**src/rtl/sprite_io_regs.sv**
```systemverilog
// sprite_io_regs: IO-mapped sprite position block behind the stack CPU IO port.
//   The CPU writes sprite positions into shadow registers and then writes COMMIT.
//   At the next vblank the shadow registers are copied to the active registers
//   in one step, so the renderer never sees a half-updated set.
//   The block also provides a vblank flag and a 16-bit frame counter.
//
// Ports:
//   clock, reset        system clock; synchronous active-high reset
//   io_addr             CPU IO address; io_addr[15:8] == BASE_HI selects this block
//   io_write            one-cycle write strobe, data taken from io_wr_data
//   io_rd_data          read data, combinational from io_addr
//   vblank_start        one-cycle pulse at the start of vblank
//   spr_x, spr_y        active coordinates, sprite i at [i*COORD_W +: COORD_W]
//   spr_en              active per-sprite enables
//   commit_done         one-cycle pulse in the cycle after a shadow->active copy
//
// Build option:
//   SPRITE_IO_READBACK_EN  when defined, the sprite X/Y and ENABLE offsets read
//                          back the shadow values; otherwise they read 0.
//
// Commit FSM:
//   state | meaning
//   IDLE  | no commit pending; vblank_start only updates FRAME and the flag
//   ARMED | COMMIT written; the next vblank_start copies shadow to active
module sprite_io_regs #(
  parameter int         DATA_WIDTH  = 16,
  parameter int         NUM_SPRITES = 8,
  parameter int         COORD_W     = 10,
  parameter logic [7:0] BASE_HI     = 8'h80
) (
  input  logic                           clock,
  input  logic                           reset,
  input  logic [DATA_WIDTH-1:0]          io_addr,
  input  logic                           io_write,
  input  logic [DATA_WIDTH-1:0]          io_wr_data,
  output logic [DATA_WIDTH-1:0]          io_rd_data,
  input  logic                           vblank_start,
  output logic [NUM_SPRITES*COORD_W-1:0] spr_x,
  output logic [NUM_SPRITES*COORD_W-1:0] spr_y,
  output logic [NUM_SPRITES-1:0]         spr_en,
  output logic                           commit_done
);

  localparam int         SW         = NUM_SPRITES * COORD_W;
  localparam logic [7:0] OFF_STATUS = 8'hF0;
  localparam logic [7:0] OFF_FRAME  = 8'hF1;
  localparam logic [7:0] OFF_ENABLE = 8'hF2;
  localparam logic [7:0] OFF_COMMIT = 8'hF3;
  // Sprite registers occupy offsets 0 .. 2*NUM_SPRITES-1.
  localparam logic [7:0] SPR_END    = 8'(2 * NUM_SPRITES);

  typedef enum logic {
    IDLE  = 1'b0,
    ARMED = 1'b1
  } state_t;

  logic            sel;
  logic [7:0]      off;
  logic            wr;
  logic            is_spr;
  logic [2:0]      spr_idx;
  logic            commit_wr;
  logic            do_copy;

  logic [SW-1:0]          shadow_x_q, shadow_x_d;
  logic [SW-1:0]          shadow_y_q, shadow_y_d;
  logic [NUM_SPRITES-1:0] shadow_en_q, shadow_en_d;
  logic [SW-1:0]          active_x_q, active_x_d;
  logic [SW-1:0]          active_y_q, active_y_d;
  logic [NUM_SPRITES-1:0] active_en_q, active_en_d;
  state_t                 state_q, state_d;
  logic                   commit_done_q, commit_done_d;
  logic                   vblank_flag_q, vblank_flag_d;
  logic [15:0]            frame_q, frame_d;

  // Data bits above the coordinate width are dropped by every register.
  logic unused_wr_bits;
  assign unused_wr_bits = ^io_wr_data[DATA_WIDTH-1:COORD_W];

  assign sel       = (io_addr[15:8] == BASE_HI);
  assign off       = io_addr[7:0];
  assign wr        = io_write & sel;
  assign is_spr    = (off < SPR_END);
  assign spr_idx   = off[3:1];
  assign commit_wr = wr && (off == OFF_COMMIT);
  // A COMMIT written in the same cycle as vblank_start copies immediately.
  assign do_copy   = vblank_start && ((state_q == ARMED) || commit_wr);

  always_comb begin
    shadow_x_d    = shadow_x_q;
    shadow_y_d    = shadow_y_q;
    shadow_en_d   = shadow_en_q;
    active_x_d    = active_x_q;
    active_y_d    = active_y_q;
    active_en_d   = active_en_q;
    state_d       = state_q;
    commit_done_d = do_copy;
    vblank_flag_d = vblank_flag_q;
    frame_d       = frame_q + 16'(vblank_start);

    if (wr && is_spr) begin
      for (int i = 0; i < NUM_SPRITES; i++) begin
        if (spr_idx == 3'(i)) begin
          if (off[0]) shadow_y_d[i*COORD_W +: COORD_W] = io_wr_data[COORD_W-1:0];
          else        shadow_x_d[i*COORD_W +: COORD_W] = io_wr_data[COORD_W-1:0];
        end
      end
    end
    if (wr && (off == OFF_ENABLE)) shadow_en_d = io_wr_data[NUM_SPRITES-1:0];

    // Copy takes the _q shadow values, so a same-cycle shadow write lands
    // in shadow only.
    if (do_copy) begin
      active_x_d  = shadow_x_q;
      active_y_d  = shadow_y_q;
      active_en_d = shadow_en_q;
      state_d     = IDLE;
    end else if (commit_wr) begin
      state_d     = ARMED;
    end

    // Set has priority over a same-cycle clear.
    if (vblank_start)                                   vblank_flag_d = 1'b1;
    else if (wr && (off == OFF_STATUS) && io_wr_data[0]) vblank_flag_d = 1'b0;
  end

  always_ff @(posedge clock) begin
    if (reset) begin
      shadow_x_q    <= '0;
      shadow_y_q    <= '0;
      shadow_en_q   <= '0;
      active_x_q    <= '0;
      active_y_q    <= '0;
      active_en_q   <= '0;
      state_q       <= IDLE;
      commit_done_q <= 1'b0;
      vblank_flag_q <= 1'b0;
      frame_q       <= '0;
    end else begin
      shadow_x_q    <= shadow_x_d;
      shadow_y_q    <= shadow_y_d;
      shadow_en_q   <= shadow_en_d;
      active_x_q    <= active_x_d;
      active_y_q    <= active_y_d;
      active_en_q   <= active_en_d;
      state_q       <= state_d;
      commit_done_q <= commit_done_d;
      vblank_flag_q <= vblank_flag_d;
      frame_q       <= frame_d;
    end
  end

  always_comb begin
    io_rd_data = '0;
    if (sel) begin
      case (off)
        OFF_STATUS: io_rd_data = DATA_WIDTH'({state_q == ARMED, vblank_flag_q});
        OFF_FRAME:  io_rd_data = DATA_WIDTH'(frame_q);
`ifdef SPRITE_IO_READBACK_EN
        OFF_ENABLE: io_rd_data = DATA_WIDTH'(shadow_en_q);
        default: begin
          if (is_spr) begin
            for (int i = 0; i < NUM_SPRITES; i++) begin
              if (spr_idx == 3'(i)) begin
                io_rd_data = off[0] ? DATA_WIDTH'(shadow_y_q[i*COORD_W +: COORD_W])
                                    : DATA_WIDTH'(shadow_x_q[i*COORD_W +: COORD_W]);
              end
            end
          end
        end
`else
        default: io_rd_data = '0;
`endif
      endcase
    end
  end

  assign spr_x       = active_x_q;
  assign spr_y       = active_y_q;
  assign spr_en      = active_en_q;
  assign commit_done = commit_done_q;

endmodule

```
**config.mk**
```make
export PLATFORM = ihp-sg13g2
export DESIGN_NAME = sprite_io_regs
export DESIGN_NICKNAME = d
export VERILOG_FILES = /design/src/rtl/sprite_io_regs.sv
export SDC_FILE = /design/constraint.sdc
export NUM_CORES = 1
export LEC_CHECK = 0
export ABC_AREA = 1
export BUFFER_PORTS_ARGS = -buffer_cell sg13g2_buf_2
export CAP_MARGIN = 5
export CORE_ASPECT_RATIO = 1.4
export CORE_UTILIZATION = 50
export DETAILED_ROUTE_END_ITERATION = 8
export GPL_ROUTABILITY_DRIVEN = 0
export PLACE_DENSITY = 0.84
export SYNTH_ARGS = -nofsm -noshare
export SYNTH_HDL_FRONTEND = slang
export SYNTH_SLANG_ARGS = --single-unit
```
**constraint.sdc**
```tcl
create_clock -name clock -period 4.1 [get_ports clock]
set_input_delay 0.615 -clock clock [delete_from_list [all_inputs] [get_ports clock]]
set_output_delay 0.615 -clock clock [all_outputs]
set_load 0.05 [all_outputs]
```
==> results of run 1 <==
sequential cells by signal, summed over array words and instances (netlist names):
signal	count
shadow_x_q	80
vblank_flag_q	1
spr_x	80
shadow_en_q	8
spr_en	8
shadow_y_q	80
commit_done	1
frame_q	16
spr_y	80
state_q	1
worst reg2reg max path, stage delays in order (launching register included):
cell and delay, ps:
dfrbpq_1 200, nand2_2 80, nor3_2 130, nand4_1 230
nor3_2 190, nand4_1 240, nor3_2 200, nand3_1 150
nand2_1 60, nor2b_2 100
final timing paths:
| check | start | to | slack, ps |
|---|---|---|---|
| worst min-delay path | shadow_x_q[22] | shadow_x_q[22] | 280 |
| worst min register to register | shadow_x_q[22] | shadow_x_q[22] | 280 |
| worst max-delay path | io_addr[1] | io_rd_data[9] | 1480 |
| worst max register to register | frame_q[0] | frame_q[15] | 2410 |
final cells by class:
class | count | area, um2 | area share
Clock buffer | 58 | 2430 | 0.0712
Inverter | 363 | 1980 | 0.0578
Timing Repair Buffer | 360 | 3010 | 0.0880
Sequential cell | 355 | 17400 | 0.509
Multi-Input combinational cell | 787 | 6800 | 0.199
Tie cell | 355 | 2580 | 0.0754
Yosys cell counts:
library cell,instances,share of area
inv_1,363,0.072
dfrbpq_1,355,0.64
o21ai_1,337,0.11
nand2_1,196,0.052
a21oi_1,171,0.057
buf_1,67,0.018
nor3_1,35,0.012
buf_2,34,0.011
nor2_1,23,0.0061
buf_8,12,0.010
nand4_1,4,0.0016
buf_4,3,0.0016
nand3_1,3,0.0010
nor3_2,3,0.0018
nor4_1,3,0.0012
and4_1,2,0.0011
nand2_2,2,0.00080
nor2_2,2,0.00080
nor2b_1,2,0.00066
and2_1,1,0.00033
and3_1,1,0.00047
nand2b_1,1,0.00033
nor2b_2,1,0.00047
tiehi,1,0.00027
routing by layer:
metal	part of all wire	wire [um]
Metal2	0.56	30400
Metal3	0.40	21800
Metal4	0.043	2360
Metal5	0	0
logic make-up after synthesis:
logic type	Yosys count	synth area share
AOI/OAI and AO/OA	508	0.169
and+or+nand+nor	279	0.0804
buffers and inverters	479	0.113
DFF	355	0.637
other	1	0.000266
power groups by stage:
stage	clock network [uW]	logic [uW]	registers, uW
global route	3010	177	4690
finish	2870	155	4690
floorplan	0	98.4	4730
detailed placement	0	146	4730
CTS	2890	147	4690
global placement	0	142	4730
stage by stage:
step,std cells,setup WS (ps),area [um2],hold WS [ps],power [uW]
global route,2278,1260,34200,302,7880
CTS,2278,1430,34200,286,7730
floorplan,1976,1830,29900,266,4830
detailed placement,2220,1210,31800,279,4880
finish,2278,1480,34200,285,7720
global placement,2220,1210,31800,274,4880
==> metrics.txt, run 1 <==
worst r2r path cells=9; RSZ-0062 raised after global routing=no; flop and latch count out of synthesis=355; Metal2 usage=0.269; Post-CTS Hold Buffers=0; run status=finished, final reports clean; Layout fillers=2,617; antenna cells=0; Layout Utilization=0.638; final setup TNS=0 ps; Worst Hold Class=flip-flop to flip-flop; critical path's largest stage delay=470 ps; Worst-Skew Late Latency=320 ps; share of cells above drive strength 1=0.125; worst path cell trace=buf_2 > nor3_1 > nand3_1 > buf_1 > nor3_1 > buf_2; via count=12,000; GR Overflow Total=0; Final min period=2620 ps; I/O pin total=221; DR iter-0 viols=746; synthesized cell area=27,300 um2; commonest non-fill, non-tap cell in the layout=inv_1; first-pass GRT wire length=84.1 mm; Final Hold Fails=0; clock tree buffer depth=3; Post-Syn Instances=1,622; GRT Util Overall=0.0987; Setup Buffers After CTS=0; largest net degree at the start of global routing=9; slowest stage cell, crit path=nand3_1; WP data required=3480 ps; Max Transition Viols Final=0; commonest cells after routing, fill and taps aside=363 x inv_1, 355 x dfrbpq_1, 355 x tiehi; Final setup violation count=0; port bufs=214; Synth Area per Inst=16.8 um2; CP Buf/Inv Count=3; Avg WL per Cell=23.9 um; Clock transition at path regs=30 ps; clock share of power=0.372; final worst-path cycle share=0.638; Metal3 Resource Use GR=0.139; worst relative slew slack=0.821; antenna viol nets, final=0; unique cell type count in the Yosys netlist=24; CP Launch Type=input pin; hold depth=2; Area Growth Syn to Fin=25.2%; Leak=1.41 uW; Sw Ratio=0.143; combinational share of power=0.020; DRT Pass-1 Iters=5; max-fanout violation count=0; core box area=53,600 um2; sequential share of power=0.608; dpl hpwl=41.8 mm; yosys warns=1; vias per cell=5.28; CTS tree=done; vias in the first global route=12,200; Die X-Extent=232 um; pwr dens=226 nW/um2; row cnt=72; effective utilization at floorplan=0.510; initial antenna violation count=0; net switching power figure=1110 uW; Max FO, Critical Path=8; Worst Skew=3.90 ps; CP arrival=2000 ps; Well Taps=0; Worst path depth=6; die area=72,400 um2; total CTS buffers=54; Sink Count=355; Worst VDD drop=0.00664 V; htree depth=3; busiest grt layer=Metal2; post-CTS sizing=0; Tightest Pin Transition=448 ps; crit path kind=input pin to primary output; Top delay family on crit path=simple AND/OR/NAND/NOR gates; DRC Markers=0; # Max-Cap Violations=0; Worst setup EP type=primary output; Final nets=2,312; Internal Dissipation=6610 uW; Metal4 GRT Util=0.00113; Total Routed Length=54.5 mm; max frequency=0.382 GHz; Die Ht=311 um; Seq/Total Area, Yosys=0.637; clock root buffer master=buf_8
(Power assumes the default switching activity.)
==> run 2: changes to the inputs <==
--- a/config.mk
+++ b/config.mk
@@ -12,7 +12,7 @@
 export CORE_UTILIZATION = 50
 export DETAILED_ROUTE_END_ITERATION = 8
 export GPL_ROUTABILITY_DRIVEN = 0
-export PLACE_DENSITY = 0.84
+export PLACE_DENSITY = 0.87
 export SYNTH_ARGS = -nofsm -noshare
 export SYNTH_HDL_FRONTEND = slang
 export SYNTH_SLANG_ARGS = --single-unit
==> constraint.sdc (replaced) <==
create_clock -name clock -period 2.3 [get_ports clock]
set_input_delay 0.345 -clock clock [delete_from_list [all_inputs] [get_ports clock]]
set_output_delay 0.345 -clock clock [all_outputs]
set_load 0.05 [all_outputs]
==> run 2 against run 1 <==
First-iteration DRC count increased by 16%. Sequential cell count unchanged. Clock skew rose by 2.6 ps. Clock power grew 78%. Core utilization rose by 0.37 points. Die area is the same. Non-clock buffer count rose by 15. Final area is 0.58% higher. Routed wire length is 3.4% higher. Global-route usage increased by 0.24 points.
==> metrics.txt, run 2 (synthesized netlist as in run 1, its figures left out) <==
final worst-path cycle share=0.818; WP data required=1960 ps; run status=finished, final reports clean; FF+latch area=17,400 um2; Leak=1.43 uW; Die Ht=311 um; Worst VDD drop=0.00859 V; max-fanout violation count=0; Max FO, Critical Path=6; GRT Util Overall=0.101; Setup Buffers After CTS=0; share of cells above drive strength 1=0.131; CTS tree=done; Final min period=1880 ps; Well Taps=0; clock tree buffer depth=3; final setup TNS=0 ps; CP arrival=1540 ps; Final setup violation count=0; DRC Markers=0; Sink Count=355; DRT Pass-1 Iters=5; Worst Hold Class=input pin to flip-flop; WHS=215 ps; pwr dens=400 nW/um2; RSZ-0062 raised after global routing=no; Metal3 Resource Use GR=0.137; vias in the first global route=12,200; via count=12,400; largest net degree at the start of global routing=9; CP startpoint=io_addr[1]; DR iter-0 viols=862; worst setup path endpoint=io_rd_data[7]; commonest non-fill, non-tap cell in the layout=inv_1; Area Growth Syn to Fin=26.0%; post-CTS sizing=0; max frequency=0.532 GHz; initial antenna violation count=0; worst relative slew slack=0.852; Post-CTS Hold Buffers=0; Avg WL per Cell=24.6 um; Worst-Skew Late Latency=320 ps; Worst setup EP type=primary output; Worst Skew=6.50 ps; busiest grt layer=Metal2; row cnt=72; Clock transition at path regs=30 ps; Metal2 usage=0.281; antenna viol nets, final=0; core box area=53,600 um2; htree depth=3; dpl hpwl=43.5 mm; vias per cell=5.42; port bufs=214; commonest cells after routing, fill and taps aside=363 x inv_1, 355 x dfrbpq_1, 355 x tiehi; first-pass GRT wire length=85.9 mm; total CTS buffers=54; I/O pin total=221; CP Launch Type=input pin; antenna cells=0; Metal4 GRT Util=0.00239; clock root buffer master=buf_8; area of the multi-input gates=6800 um2; crit path kind=input pin to primary output; Die X-Extent=232 um; effective utilization at floorplan=0.510; worst r2r path cells=9; Reg2Reg Setup Slack=670 ps; Final nets=2,327; # Max-Cap Violations=0; Final Hold Fails=0; Tightest Pin Transition=371 ps; GR Overflow Total=0; endpoint of the lowest-slack register-to-register path=frame_q[15]; Layout fillers=2,483; Max Transition Viols Final=0; Worst R2R Start=frame_q[0]; die area=72,400 um2; Total Routed Length=56.4 mm
[run 2: cell types whose count changed in the layout (fill, tap and decap cells not counted), sizes merged]
| cell | before | now |
|---|---|---|
| buf | 418 | 433 |
[run 2: stage by stage]
| step | total power, uW | std cells | worst slack [ps] | cell area (um2) | util |
|---|---|---|---|---|---|
| 6_report | 13800 | 2293 | 420 | 34400 | 0.642 |
| 5_1_grt | 14100 | 2293 | 298 | 34400 | 0.642 |
| 4_1_cts | 13800 | 2293 | 396 | 34400 | 0.642 |
| 3_5_place_dp | 8700 | 2235 | 163 | 32000 | 0.597 |
| 3_3_place_gp | 8700 | 2234 | 273 | 31900 | 0.596 |
| 2_1_floorplan | 8610 | 1976 | 571 | 29900 | - |
[run 2: final cells by class]
cell class / instances / share of cell area
Clock buffer: 58 / 0.0708
Inverter: 363 / 0.0575
Multi-Input combinational cell: 787 / 0.198
Sequential cell: 355 / 0.506
Tie cell: 355 / 0.0749
Timing Repair Buffer: 375 / 0.0933
[run 2: where the power goes]
part	switching [uW]	total, uW	internal [uW]
registers	1.72	8370	8370
logic	230	285	54.5
clock network	1740	5110	3360
[run 2: worst max-delay path: stages]
cell	delay, ps
buf_2	80
nor3_1	320
nand3_1	280
buf_1	180
nor3_1	140
buf_2	190
[run 2: worst min path at each step]
| stage | end | startpoint | depth (start not counted) |
|---|---|---|---|
| finish | vblank_flag_q | vblank_start | 3 |
| global route | vblank_flag_q | vblank_start | 3 |
| CTS | vblank_flag_q | vblank_start | 3 |
| detailed placement | spr_x[27] | shadow_x_q[27] | 2 |
| global placement | spr_y[49] | shadow_y_q[49] | 2 |
| floorplan | shadow_x_q[76] | shadow_x_q[76] | 2 |
[run 2: routing by layer]
metal / vias up / part of all wire / routed length, um
Metal4: 7 / 0.050 / 2820
Metal2: 5648 / 0.57 / 32000
Metal5: - / 0.00062 / 35
Metal3: 414 / 0.38 / 21600
Metal1: 6363 / - / -
==> run 3: changes to the inputs <==
--- a/config.mk
+++ b/config.mk
@@ -12,7 +12,7 @@
 export CORE_UTILIZATION = 50
 export DETAILED_ROUTE_END_ITERATION = 8
 export GPL_ROUTABILITY_DRIVEN = 0
-export PLACE_DENSITY = 0.87
+export PLACE_DENSITY = 0.84
 export SYNTH_ARGS = -nofsm -noshare
 export SYNTH_HDL_FRONTEND = slang
 export SYNTH_SLANG_ARGS = --single-unit
==> constraint.sdc (replaced) <==
create_clock -name clock -period 1.8 [get_ports clock]
set_input_delay 0.27 -clock clock [delete_from_list [all_inputs] [get_ports clock]]
set_output_delay 0.27 -clock clock [all_outputs]
set_load 0.05 [all_outputs]
==> run 3 against run 2 <==
Sequential share of layout area is 0.80 points lower. Cell count is 1.4% higher. Sequential cell count stayed put. Core utilization is 1.0 points higher. Global-route usage hardly changed. Routed wire length is 0.54% lower. Register-to-register slack worse by 360 ps. Count of clock-buffer cells in the layout stayed put. Critical path depth is 2 higher. Via count is 0.51% lower. Die area stayed put. Clock power is 28% higher.
==> metrics.txt, run 3 (synthesized netlist as in run 1, its figures left out) <==
run status=finished, final reports clean; final worst-path cycle share=0.912; Well Taps=0; Final Hold Fails=0; Final Cell Area=34,900 um2; end of the worst hold path=vblank_flag_q; Leak=1.39 uW; antenna cells=0; GRT Util Overall=0.101; vias per cell=5.32; area of the multi-input gates=6800 um2; worst r2r path cells=9; worst path cell trace=buf_2 > nor4_1 > nand2_2 > buf_1 > buf_1 > buf_1 > nor3_1 > buf_2; DRT Pass-1 Iters=5; Sink Count=355; CP arrival=1370 ps; endpoint of the lowest-slack register-to-register path=frame_q[15]; FF+latch area=17,400 um2; Total Routed Length=56.1 mm; Worst setup EP type=primary output; Area Growth Syn to Fin=28.0%; Max FO, Critical Path=8; port bufs=214; Final nets=2,360; Final setup violation count=0; # Max-Cap Violations=0; critical path's largest stage delay=190 ps; max frequency=0.609 GHz; commonest non-fill, non-tap cell in the layout=inv_1; RSZ-0062 raised after global routing=no; crit path kind=input pin to primary output; Max Transition Viols Final=0; max-fanout violation count=0; DP Worst Slack=-103 ps; Worst Hold Class=input pin to flip-flop; Worst R2R Start=frame_q[0]; initial antenna violation count=0; Final min period=1640 ps; worst relative slew slack=0.861; CTS tree=done; slowest stage cell, crit path=nor4_1; I/O pin total=221; Worst-Skew Late Latency=330 ps; share of cells above drive strength 1=0.144; commonest cells after routing, fill and taps aside=363 x inv_1, 355 x dfrbpq_1, 355 x tiehi; first-pass GRT wire length=86.3 mm; Setup Buffers After CTS=0; Avg WL per Cell=24.1 um; WP data required=1530 ps; final worst slack=158 ps; Post-CTS Hold Buffers=0; Placed Instance Area=32,500 um2; Worst Skew=8.93 ps; total power draw=17,600 uW; Crit path top cell by count=buf_1; row cnt=72; total CTS buffers=54; largest net degree at the start of global routing=9; Worst VDD drop=0.00949 V; Die X-Extent=232 um; Die Ht=311 um; htree depth=3; Tightest Pin Transition=348 ps; effective utilization at floorplan=0.510; DR iter-0 viols=657; via count=12,400; dpl hpwl=43.4 mm; post-CTS sizing=0; Reg2Reg Setup Slack=310 ps; hold depth=3; vias in the first global route=12,300; CP Launch Type=input pin; die area=72,400 um2; clock root buffer master=buf_8; pwr dens=504 nW/um2; Worst Hold Launch=vblank_start; antenna viol nets, final=0; GR Overflow Total=0; Clock transition at path regs=30 ps; core box area=53,600 um2; clock tree buffer depth=3; DRC Markers=0; Layout fillers=2,510
run 3: layer usage:
metal	track usage	part of all wire	vias to the layer above	wire, um
Metal2	0.277	0.56	5598	31600
Metal1	-	-	6439	-
Metal4	0.00119	0.039	0	2190
Metal3	0.141	0.40	331	22400
Metal5	0	0	-	0
run 3: cell type report:
type	instances	area share
timing repair buffer	408	0.108
tie	355	0.0737
sequential	355	0.498
clock buffer	58	0.0697
multi-input combinational	787	0.195
inverter	363	0.0565
run 3: per-stage QoR:
stage	cells	TNS (ps)	utilization	hold slack (ps)
2_1_floorplan	1976	0	-	266
3_3_place_gp	2266	0	0.607	275
3_5_place_dp	2268	-1780	0.607	276
4_1_cts	2326	0	0.652	113
5_1_grt	2326	0	0.652	107
6_report	2326	0	0.652	143
run 3: how the worst max path moves through the flow:
stage	from	to	slack, ps	cells after the start
floorplan	io_addr[1]	io_rd_data[10]	220	5
global placement	io_addr[11]	shadow_y_q[77]	10	10
detailed placement	io_addr[14]	spr_y[75]	-100	14
CTS	io_addr[14]	io_rd_data[14]	160	8
global route	io_addr[14]	spr_y[75]	40	14
finish	io_addr[14]	io_rd_data[12]	160	8
run 3: report_power, final:
part	total (uW)	internal [uW]	switching [uW]
sequential	10700	10700	2.18
clock	6550	4300	2250
combinational	379	80.1	299
run 3: critical path: cells and delay by family:
kind / cells / cell delay, ps
AND/OR/NAND/NOR: 3 / 430
buffers and inverters: 5 / 660
